[config.mk]
export PLATFORM = asap7
export DESIGN_NAME = serial_add_sub
export DESIGN_NICKNAME = d
export VERILOG_FILES = /design/src/rtl/serial_arith_pkg.sv /design/src/rtl/serial_add_sub_full_adder.sv /design/src/rtl/serial_add_sub.sv
export SDC_FILE = /design/constraint.sdc
export NUM_CORES = 1
export LEC_CHECK = 0
export ABC_AREA = 1
export BUFFER_PORTS_ARGS = -buffer_cell BUFx2_ASAP7_75t_R
export CAP_MARGIN = 20
export CELL_PAD_IN_SITES_DETAIL_PLACEMENT = 0
export CELL_PAD_IN_SITES_GLOBAL_PLACEMENT = 1
export CORE_ASPECT_RATIO = 1.25
export CORE_UTILIZATION = 35
export CORNER = BC
export CTS_CLUSTER_DIAMETER = 15
export DETAILED_ROUTE_END_ITERATION = 8
export PLACE_DENSITY = 0.65
export SLEW_MARGIN = 40
export SYNTH_ARGS = -nofsm -noshare
export SYNTH_HDL_FRONTEND = slang
export SYNTH_SLANG_ARGS = --single-unit
export TNS_END_PERCENT = 30
[constraint.sdc]
# times in ps, capacitances in fF
create_clock -name clk -period 160 [get_ports clk]
set_input_delay 16 -clock clk [delete_from_list [all_inputs] [get_ports clk]]
set_output_delay 16 -clock clk [all_outputs]
set_load 1 [all_outputs]
[src/rtl/serial_arith_pkg.sv]
// Shared definitions for the bit-serial arithmetic blocks: FSM state encoding
// and the add/subtract mode constants.
package serial_arith_pkg;

  typedef enum logic [1:0] {
    IDLE = 2'd0,
    RUN  = 2'd1,
    DONE = 2'd2
  } state_t;

  localparam logic MODE_ADD = 1'b0;
  localparam logic MODE_SUB = 1'b1;

endpackage

[src/rtl/serial_add_sub_full_adder.sv]
// One-bit full adder used as the single bit-slice of the serial adder/subtractor.
module full_adder (
  input  logic a,
  input  logic b,
  input  logic cin,
  output logic sum,
  output logic carry
);

  assign sum   = a ^ b ^ cin;
  assign carry = (a & b) | (a & cin) | (b & cin);

endmodule

[src/rtl/serial_add_sub.sv]
// Bit-serial adder/subtractor: one WIDTH-bit add or subtract per WIDTH+1 clocks,
// LSB first through a single full-adder cell, with start/busy/done handshake.
module serial_add_sub
  import serial_arith_pkg::*;
#(
  parameter int WIDTH = 8
) (
  input  logic             clk,
  input  logic             rst_n,
  input  logic             start,
  input  logic             sub,
  input  logic [WIDTH-1:0] a,
  input  logic [WIDTH-1:0] b,
  input  logic             cin,
  output logic             busy,
  output logic             done,
  output logic [WIDTH-1:0] sum,
  output logic             cout,
  output logic             ovf
);

  localparam int CNT_W = (WIDTH > 1) ? $clog2(WIDTH) : 1;
  localparam logic [CNT_W-1:0] LAST_BIT = CNT_W'(WIDTH - 1);

  state_t           state;
  logic [WIDTH-1:0] op_a;
  logic [WIDTH-1:0] op_b;
  logic [WIDTH-1:0] acc;
  logic [WIDTH-1:0] acc_next;
  logic             carry;
  logic [CNT_W-1:0] cnt;
  logic             fa_sum;
  logic             fa_carry;

  full_adder u_bit (
    .a    (op_a[0]),
    .b    (op_b[0]),
    .cin  (carry),
    .sum  (fa_sum),
    .carry(fa_carry)
  );

  // New result bits enter at the MSB so after WIDTH shifts bit 0 sits at the LSB.
  assign acc_next = {fa_sum, acc[WIDTH-1:1]};

  // Subtraction is a + ~b + 1, so the mode only changes what is loaded.
  always_ff @(posedge clk or negedge rst_n) begin
    if (!rst_n) begin
      state <= IDLE;
      op_a  <= '0;
      op_b  <= '0;
      acc   <= '0;
      carry <= 1'b0;
      cnt   <= '0;
      busy  <= 1'b0;
      done  <= 1'b0;
      sum   <= '0;
      cout  <= 1'b0;
      ovf   <= 1'b0;
    end else begin
      case (state)
        IDLE, DONE: begin
          done <= 1'b0;
          if (start) begin
            op_a  <= a;
            op_b  <= (sub == MODE_SUB) ? ~b : b;
            carry <= (sub == MODE_SUB) ? 1'b1 : cin;
            cnt   <= '0;
            acc   <= '0;
            busy  <= 1'b1;
            state <= RUN;
          end else begin
            state <= IDLE;
          end
        end

        RUN: begin
          acc   <= acc_next;
          op_a  <= op_a >> 1;
          op_b  <= op_b >> 1;
          carry <= fa_carry;
          // The carry register still holds the carry into the MSB on the last edge.
          if (cnt == LAST_BIT) begin
            sum   <= acc_next;
            cout  <= fa_carry;
            ovf   <= carry ^ fa_carry;
            busy  <= 1'b0;
            done  <= 1'b1;
            state <= DONE;
          end else begin
            cnt <= cnt + CNT_W'(1);
          end
        end

        default: begin
          busy  <= 1'b0;
          done  <= 1'b0;
          state <= IDLE;
        end
      endcase
    end
  end

endmodule

==> results_dict.tcl, run 1 <==
set metrics [dict create \
    async_flop_share_pct 100 \
    finalHoldViolations 0 \
    peakVddDrop_uv 9950 \
    p_comb_share_pct 53.4 \
    power_density_nw_per_um2 50300 \
    path_cells "NAND2x2 -> INVx5 -> NOR2x2 -> BUFx6f -> NAND2x1 -> NAND3x1" \
    syn_inst 193 \
    clk_latency_ps 40 \
    hold_path.startpoint "b[7]" \
    setup_viol 0 \
    internal_power_w 0.00112 \
    slowest_stage "DFFASRHQNx1" \
    setup_tns_ps 0 \
    cp-end-kind "flop" \
    syn-cell-area_sq_um 31.0 \
    critPathMaxFanout 6 \
    vias_per_cell 5.10 \
    dieArea_sq_um 130 \
    dieHeight_microns 12.5 \
    portBuffers 32 \
    netSwitchingFraction_pct 43.4 \
    syn_to_final_growth_pct 27.3 \
    wl_microns 486 \
    design_area_sq_um 39.4 \
    netlist_top_cells_count "DFFASRHQNx1, INVx1, NAND2x1, OAI21x1, XOR2x2" \
    h-tree-depth 2 \
    dr_total_vias 1899 \
    clk_pin_slew_ps 26 \
    initial_core_util_pct 36.0 \
    synth_warnings 1 \
    crit_type "reg -> reg" \
    cts_tree "built" \
    grt_pass1_vias 1906 \
    fp.dieW_microns 10.4 \
    clockBufferDepth 2 \
    first_pass_iters 3 \
    status "finished, final reports clean" \
    grt_overflow_total 0 \
    netlist.area_leader.share_pct 49.0 \
    maxCapViolCount 0 \
    slowest_delay_ps 60 \
    tightest_slew_ps 133 \
    drive_gt1_share_pct 31.1 \
    pwr-share-seq_pct 35.5 \
    pin_count 33 \
    placed_cell_area_sq_um 36.9 \
    grt_max_degree 41 \
    timing.fmax_mhz 6440 \
    dp_slack_ps 5.51 \
    reg2reg_from "state[0]" \
    fin_ws_ps 4.78 \
    first_iter_violations 14 \
    slew_headroom_pct 58.5 \
    yosysMostFrequentCell "DFFASRHQNx1" \
    seq_area_frac_synth_pct 49.0 \
    fin_skew_ps 3.16 \
    yosys_register_bits 40 \
    netlist_top_cells_area "DFFASRHQNx1, OAI21x1, NAND2x1" \
    root_buffer "BUFx2" \
    ant_nets 0 \
    grt_usage_pct 5.18 \
    critPathArrivalTime_ps 181 \
    p_leak_nw 17.5 \
    finalMaxSlewViolations 0 \
    pwr-share-clk_pct 11.1 \
    num_rows 38 \
    avgSynthCellArea_sq_um 0.160 \
    period_share_pct 97.0 \
    fin_crit_ps 155 \
    cpLargestDelayFamily "flip-flops" \
    synth_top_cell_by_area "DFFASRHQNx1" \
    synthFlopType "DFFASRHQNx1" \
    startpoint_type "flop" \
    hp-class "in -> reg" \
    rsz0062_at_grt "yes" \
    core_sq_um 85.9 \
    synth.distinct_cells 25 \
    drcViolationCount 0 \
    critPathBufInv 2 \
    wire_per_inst_microns 1.31 \
    cts_made_buffers 5 \
    cts_sinks 40 \
    grt_pass1_wl_microns 864 \
    p_sw_w 0.000861 \
    gp_congestion 0.503 \
    n_antenna_cell 0 \
    dpl.hpwl_microns 360 \
    nets 317 \
    startpoint "state[0]" \
    critical_path_required_ps 186 \
]
-- routing by layer --
metal,track usage (%),vias to the layer above,wire length (microns)
M1,-,765,-
M2,11.0,1059,202
M3,10.4,56,235
M4,1.75,19,26
M5,2.26,0,20
M6,0,0,0
M7,0,-,0
-- timing repair --
action | in CTS | in global routing
hold buffers | 19 | 0
gates resized for setup | 0 | 1
setup endpoints to repair | 0 | 26
hold endpoints to repair | 17 | 0
setup buffers | 0 | 4
-- placed cells by master (no fill, tap or decap), types with 2 or more instances in the layout --
cell type    instances
AOI21x1              2
BUFx2               57
NAND3x1              7
BUFx6f               3
NOR2x1               4
OAI22x1              7
AOI22x1              7
INVx3                2
XOR2x2               8
NAND2x2              3
INVx1               35
BUFx3               11
TIEHIx1             40
OAI21x1             29
DFFASRHQNx1         40
NAND2x1             29
NOR2x2               2
AO22x1               2
-- power groups by stage --
stage | clock (W) | combinational, W | sequential, W
6_report | 0.000221 | 0.00106 | 0.000704
5_1_grt | 0.000239 | 0.00112 | 0.000716
4_1_cts | 0.000227 | 0.00104 | 0.000706
3_5_place_dp | 0 | 0.00103 | 0.000718
3_3_place_gp | 0 | 0.00102 | 0.000716
2_1_floorplan | 0 | 0.000916 | 0.000706
-- cell families after synthesis --
group / Yosys count / synth area share, %
buf+inv: 47 / 10.1
xor+xnor: 9 / 4.66
other cells: 1 / 0.141
compound gates: 49 / 19.9
flops: 40 / 49.0
fa+ha+maj: 1 / 0.659
simple gates: 46 / 15.6
-- worst min-delay path, delay by kind of cell --
family	cells	cell delay, ps
xor+xnor	1	17
buf+inv	1	11
compound gates	1	14
-- final timing paths --
path | end | slack [ps] | depth (start not counted)
max | op_b[1] | 5 | 6
min | op_b[7] | 4 | 3
max reg2reg | op_b[1] | 5 | 6
min reg2reg | op_a[4] | 39 | 1
max in group asynchronous | op_a[5] | 124 | 2
min in group asynchronous | cnt[0] | 8 | 2
-- state kept, by name, indices dropped and copies added, names as in the netlist --
name	count
acc	7
busy	1
carry	1
cnt	3
cout	1
op_a	8
op_b	8
ovf	1
state	2
sum	8
-- cell type report --
cell class | count | area, sq um
fillers | 501 | 46.5
clock buffers | 7 | 0.671
well taps | 76 | 2.22
repair buffers | 65 | 5.12
clock inverters | 1 | 0.0729
multi-input cells | 105 | 12.6
flip-flops and latches | 40 | 15.2
inverters | 38 | 1.79
tie cells | 40 | 1.75
-- stage by stage --
stage / hold WS [ps] / std cells / utilization (%) / total power, W
2_1_floorplan: -0.903 / 232 / - / 0.00162
3_3_place_gp: 29.2 / 341 / 43.0 / 0.00174
3_5_place_dp: 29.4 / 341 / 43.0 / 0.00174
4_1_cts: 2.44 / 368 / 45.5 / 0.00197
5_1_grt: 0.408 / 372 / 45.9 / 0.00207
6_report: 4.40 / 372 / 45.9 / 0.00198
No activity file was read; power rests on OpenSTA's default activity.
==> run 2, diff against run 1 <==
--- a/config.mk
+++ b/config.mk
@@ -6,7 +6,7 @@
 export NUM_CORES = 1
 export LEC_CHECK = 0
 export ABC_AREA = 1
-export BUFFER_PORTS_ARGS = -buffer_cell BUFx2_ASAP7_75t_R
+export ABC_CLOCK_PERIOD_IN_PS = 160
 export CAP_MARGIN = 20
 export CELL_PAD_IN_SITES_DETAIL_PLACEMENT = 0
 export CELL_PAD_IN_SITES_GLOBAL_PLACEMENT = 1
@@ -15,7 +15,8 @@
 export CORNER = BC
 export CTS_CLUSTER_DIAMETER = 15
 export DETAILED_ROUTE_END_ITERATION = 8
-export PLACE_DENSITY = 0.65
+export DONT_BUFFER_PORTS = 1
+export PLACE_DENSITY = 0.61
 export SLEW_MARGIN = 40
 export SYNTH_ARGS = -nofsm -noshare
 export SYNTH_HDL_FRONTEND = slang
==> run 2 against run 1 <==
Against the previous run: design area decreased by 1.1%; routed wire length is 0.41% lower; final cell count decreased by 2.2%; register-to-register slack about the same; total power fell by 2.4%; critical path depth unchanged.
==> results_dict.tcl, run 2 (synthesis results as in run 1) <==
set metrics [dict create \
    crit_type "reg -> reg" \
    startpoint "state[0]" \
    gp_congestion 0.514 \
    cts_made_buffers 5 \
    wire_per_inst_microns 1.33 \
    clk_pin_slew_ps 25 \
    ant_nets 0 \
    grt_usage_pct 5.01 \
    initial_core_util_pct 36.0 \
    power_density_nw_per_um2 49700 \
    syn_to_final_growth_pct 25.9 \
    rrSetupSlack_ps 3 \
    dr_wl_m4_microns 31 \
    m3WireLength_microns 238 \
    core_sq_um 85.9 \
    reg_top3 "op_a (8), op_b (8), sum (8)" \
    cts_tree "built" \
    drive_gt1_share_pct 29.2 \
    rsz0062_at_grt "yes" \
    critical_path_required_ps 186 \
    grt_overflow_total 0 \
    tightest_slew_ps 132 \
    cp-end-kind "flop" \
    cp-endpoint "op_b[1]" \
    final-seq-area_sq_um 15.2 \
    dieHeight_microns 12.5 \
    h-tree-depth 2 \
    setup_viol 0 \
    vias_per_cell 5.10 \
    grt_pass1_wl_microns 825 \
    fin_crit_ps 157 \
    status "finished, final reports clean" \
    timing.fmax_mhz 6390 \
    fp.dieW_microns 10.4 \
    clockBufferDepth 2 \
    hp-class "in -> reg" \
    reg2reg_from "state[0]" \
    final_cells 364 \
    grtUsagem4_pct 1.90 \
    drcViolationCount 0 \
    postCtsSetupRepairBufs 0 \
    first_pass_iters 3 \
    portBuffers 0 \
    use_m3_pct 10.2 \
    startpoint_type "flop" \
    critPathArrivalTime_ps 182 \
    nets 310 \
    dr_total_vias 1857 \
    mostFrequentLayoutCells "BUFx2, DFFASRHQNx1, TIEHIx1, INVx1" \
    grt_busiest_layer "M2" \
    m2_length_microns 194 \
    period_share_pct 97.9 \
    design_power_total_w 0.00194 \
    grt_pass1_vias 1836 \
    root_buffer "BUFx2" \
    cts_sinks 40 \
    n_fill_cell 472 \
    clk_latency_ps 38 \
    num_rows 38 \
    final_common_cell "BUFx2" \
    finalMaxSlewViolations 0 \
    reg2reg_to "op_b[1]" \
    multiInputGateArea_sq_um 12.6 \
    peakVddDrop_uv 10400 \
    dieArea_sq_um 130 \
    dp_cells 310 \
    wl_microns 484 \
    reg2regPathDepth 6 \
    grt_util_m2_pct 10.4 \
    grt_max_degree 41 \
    slew_headroom_pct 58.7 \
    maxCapViolCount 0 \
    n_antenna_cell 0 \
    p_leak_nw 17.2 \
    dpl.hpwl_microns 355 \
    worstHoldPathCells 3 \
    finalHoldViolations 0 \
    fin_skew_ps 2.83 \
    first_iter_violations 24 \
    critPathMaxFanout 5 \
    pin_count 33 \
]
-- run 2: cell types whose count changed in the layout (fill, tap and decap cells not counted) --
cell	previous run	this run
BUFx12	1	0
BUFx2	57	52
BUFx3	11	5
BUFx4f	0	1
BUFx6f	3	5
BUFx8	0	2
INVx3	2	1
-- run 2: layout make-up --
class	instances	share of cell area, %
flip-flops and latches	40	38.9
multi-input cells	105	32.4
repair buffers	58	12.1
well taps	76	5.69
inverters	38	4.60
tie cells	40	4.49
clock buffers	7	1.83
-- run 2: per-layer routing --
metal	part of all wire, %	vias up
M7	0	-
M6	0	0
M5	3.9	0
M4	6.4	18
M3	49	55
M2	40	1034
M1	-	750
-- run 2: power by group --
| group | leakage (nW) | internal, W | switching [W] |
|---|---|---|---|
| clock network | 0.522 | 0.0000985 | 0.000120 |
| registers | 4.45 | 0.000591 | 0.000111 |
| logic | 12.2 | 0.000401 | 0.000614 |
-- run 2: how the worst min path moves through the flow --
stage / from / end / slack, ps
6_report: sub / op_b[7] / 5
5_1_grt: sub / op_b[7] / 2
4_1_cts: sub / op_b[7] / 4
3_5_place_dp: rst_n / op_a[4] / -0.09
3_3_place_gp: rst_n / op_a[4] / -0.05
2_1_floorplan: rst_n / acc[1] / -0.9
-- run 2: timing repair --
action | in CTS | in global routing
resized for setup | 0 | 2
endpoints found under the setup margin | 0 | 19
hold endpoints to repair | 62 | 0
hold buffers | 47 | 0
-- run 2: critical path: stages, from the launching register on --
cell,delay (ps)
DFFASRHQNx1,59
NAND2x2,21
INVx5,9
NOR2x2,17
BUFx6f,18
NAND2x1,8
NAND3x1,9
-- run 2: stage by stage --
step / setup TNS [ps] / setup slack [ps] / utilization (%) / hold WS (ps) / instance area, sq um
2_1_floorplan: 0 / 5.42 / - / -0.903 / 32.7
3_3_place_gp: 0 / 7.09 / 40.5 / -0.0550 / 34.8
3_5_place_dp: 0 / 6.98 / 40.5 / -0.0873 / 34.8
4_1_cts: 0 / 2.43 / 45.3 / 3.58 / 38.9
5_1_grt: -10.6 / -2.34 / 45.4 / 1.86 / 39.0
6_report: 0 / 3.43 / 45.4 / 4.51 / 39.0
==> run 3, diff against run 2 <==
--- a/config.mk
+++ b/config.mk
@@ -11,12 +11,12 @@
 export CELL_PAD_IN_SITES_DETAIL_PLACEMENT = 0
 export CELL_PAD_IN_SITES_GLOBAL_PLACEMENT = 1
 export CORE_ASPECT_RATIO = 1.25
-export CORE_UTILIZATION = 35
+export CORE_UTILIZATION = 45
 export CORNER = BC
 export CTS_CLUSTER_DIAMETER = 15
 export DETAILED_ROUTE_END_ITERATION = 8
 export DONT_BUFFER_PORTS = 1
-export PLACE_DENSITY = 0.61
+export PLACE_DENSITY = 0.74
 export SLEW_MARGIN = 40
 export SYNTH_ARGS = -nofsm -noshare
 export SYNTH_HDL_FRONTEND = slang
==> run 3 against run 2 <==
Against the previous run: routed wire length fell by 4.3%; worst hold slack worse by 1.8 ps; worst setup slack got worse by 0.57 ps; first-iteration DRC count is 25% higher; final cell count decreased by 1.6%; clock-buffer cell count shrank 1; register-to-register slack about the same; die area is 19% lower; critical path type unchanged; critical endpoint is now carry; largest power group unchanged.
==> results_dict.tcl, run 3 (synthesis results as in run 1) <==
set metrics [dict create \
    ant_nets 0 \
    reg2reg_to "carry" \
    gp_congestion 0.488 \
    fp.dieW_microns 9.42 \
    drive_gt1_share_pct 29.7 \
    startpoint_type "flop" \
    dp_slack_ps 6.87 \
    initial_core_util_pct 45.9 \
    period_share_pct 98.2 \
    clk_latency_ps 40 \
    worstHoldPathCells 3 \
    tightest_slew_ps 133 \
    reg2regPathDepth 5 \
    setup_viol 0 \
    timing.fmax_mhz 6360 \
    reg_top3 "op_a (8), op_b (8), sum (8)" \
    dieArea_sq_um 106 \
    p_leak_nw 17.3 \
    grt_pass1_vias 1877 \
    core_sq_um 67.4 \
    rsz0062_at_grt "no" \
    design_power_total_w 0.00195 \
    cts_sinks 40 \
    dr_total_vias 1880 \
    finalMaxSlewViolations 0 \
    cts_tree "built" \
    fin_ws_ps 2.86 \
    reg2reg_from "state[0]" \
    num_rows 34 \
    status "finished, final reports clean" \
    setup_tns_ps 0 \
    grt_usage_pct 5.98 \
    wire_per_inst_microns 1.29 \
    first_iter_violations 30 \
    critPathMaxFanout 6 \
    clockBufferDepth 2 \
    fin_crit_ps 157 \
    vias_per_cell 5.25 \
    power_density_nw_per_um2 50200 \
    fin_skew_ps 3.72 \
    h-tree-depth 2 \
    first_pass_iters 2 \
    clk_pin_slew_ps 28 \
    syn_to_final_growth_pct 25.5 \
    hp-class "in -> reg" \
    peakVddDrop_uv 7660 \
    pin_count 33 \
    dieHeight_microns 11.3 \
    n_antenna_cell 0 \
    hold_path.startpoint "sub" \
    slowest_stage "DFFASRHQNx1" \
    drcViolationCount 0 \
    nets 311 \
    critical_path_required_ps 187 \
    crit_type "reg -> reg" \
    startpoint "state[0]" \
    finalHoldViolations 0 \
    portBuffers 0 \
    cp-end-kind "flop" \
    rrSetupSlack_ps 3 \
    wl_microns 463 \
    final_util_pct 57.6 \
    maxCapViolCount 0 \
    final_common_cell "BUFx2" \
    path_cells "INVx1 -> NAND2x2 -> OA22x2 -> NAND2x1 -> BUFx2" \
    cts_made_buffers 5 \
    grt_max_degree 41 \
    slew_headroom_pct 58.5 \
    cp-endpoint "carry" \
    dp_cells 302 \
    dpl.hpwl_microns 336 \
    critPathArrivalTime_ps 185 \
    grt_overflow_total 0 \
    slowest_delay_ps 60 \
    final_cells 358 \
    mostFrequentLayoutCells "BUFx2, DFFASRHQNx1, TIEHIx1, INVx1" \
    root_buffer "BUFx2" \
    grt_pass1_wl_microns 824 \
]
==> run 3: worst min path at each step <==
stage / slack, ps / to
floorplan: -0.9 / acc[1]
global placement: 0.4 / cnt[2]
detailed placement: 0.3 / cnt[2]
CTS: 3 / op_b[7]
global route: 1 / op_b[7]
finish: 3 / op_b[7]
==> run 3: power breakdown <==
group / switching, W / internal (W) / leakage, nW
Sequential: 0.000110 / 0.000591 / 4.45
Clock: 0.000134 / 0.0000926 / 0.560
Combinational: 0.000616 / 0.000405 / 12.3
Total: 0.000859 / 0.00109 / 17.3
==> run 3: layout make-up <==
class,count,area [sq um]
Inverter,38,1.79
Tap cell,68,1.98
Clock inverter,2,0.160
Tie cell,40,1.75
Fill cell,374,28.6
Multi-Input combinational cell,105,12.6
Timing Repair Buffer,59,4.77
Sequential cell,40,15.2
Clock buffer,6,0.598
==> run 3: worst max-delay path: cells and delay by family (launching register included) <==
family          cells  cell delay, ps
flops               1              60
compound gates      1              23
simple gates        2              25
buf+inv             2              36
==> run 3: layer usage <==
metal	wire [microns]	vias up	global-route usage, %
M1	-	753	-
M2	189	1051	13.5
M3	225	58	11.5
M4	31	18	2.10
M5	17	0	2.32
M6	0	0	0
M7	0	-	0
==> run 3: per-stage QoR <==
| stage | area, sq um | hold WS [ps] |
|---|---|---|
| floorplan | 32.7 | -0.903 |
| global placement | 34.6 | 0.412 |
| detailed placement | 34.6 | 0.277 |
| CTS | 38.7 | 2.72 |
| global route | 38.8 | 1.32 |
| finish | 38.8 | 2.70 |
==> run 3: timing repair <==
| item | CTS | global route |
|---|---|---|
| endpoints found under the setup margin | 0 | 22 |
| setup buffers | 0 | 1 |
| resized for setup | 0 | 1 |
| endpoints found under the hold margin | 62 | 0 |
| hold buffers | 47 | 0 |
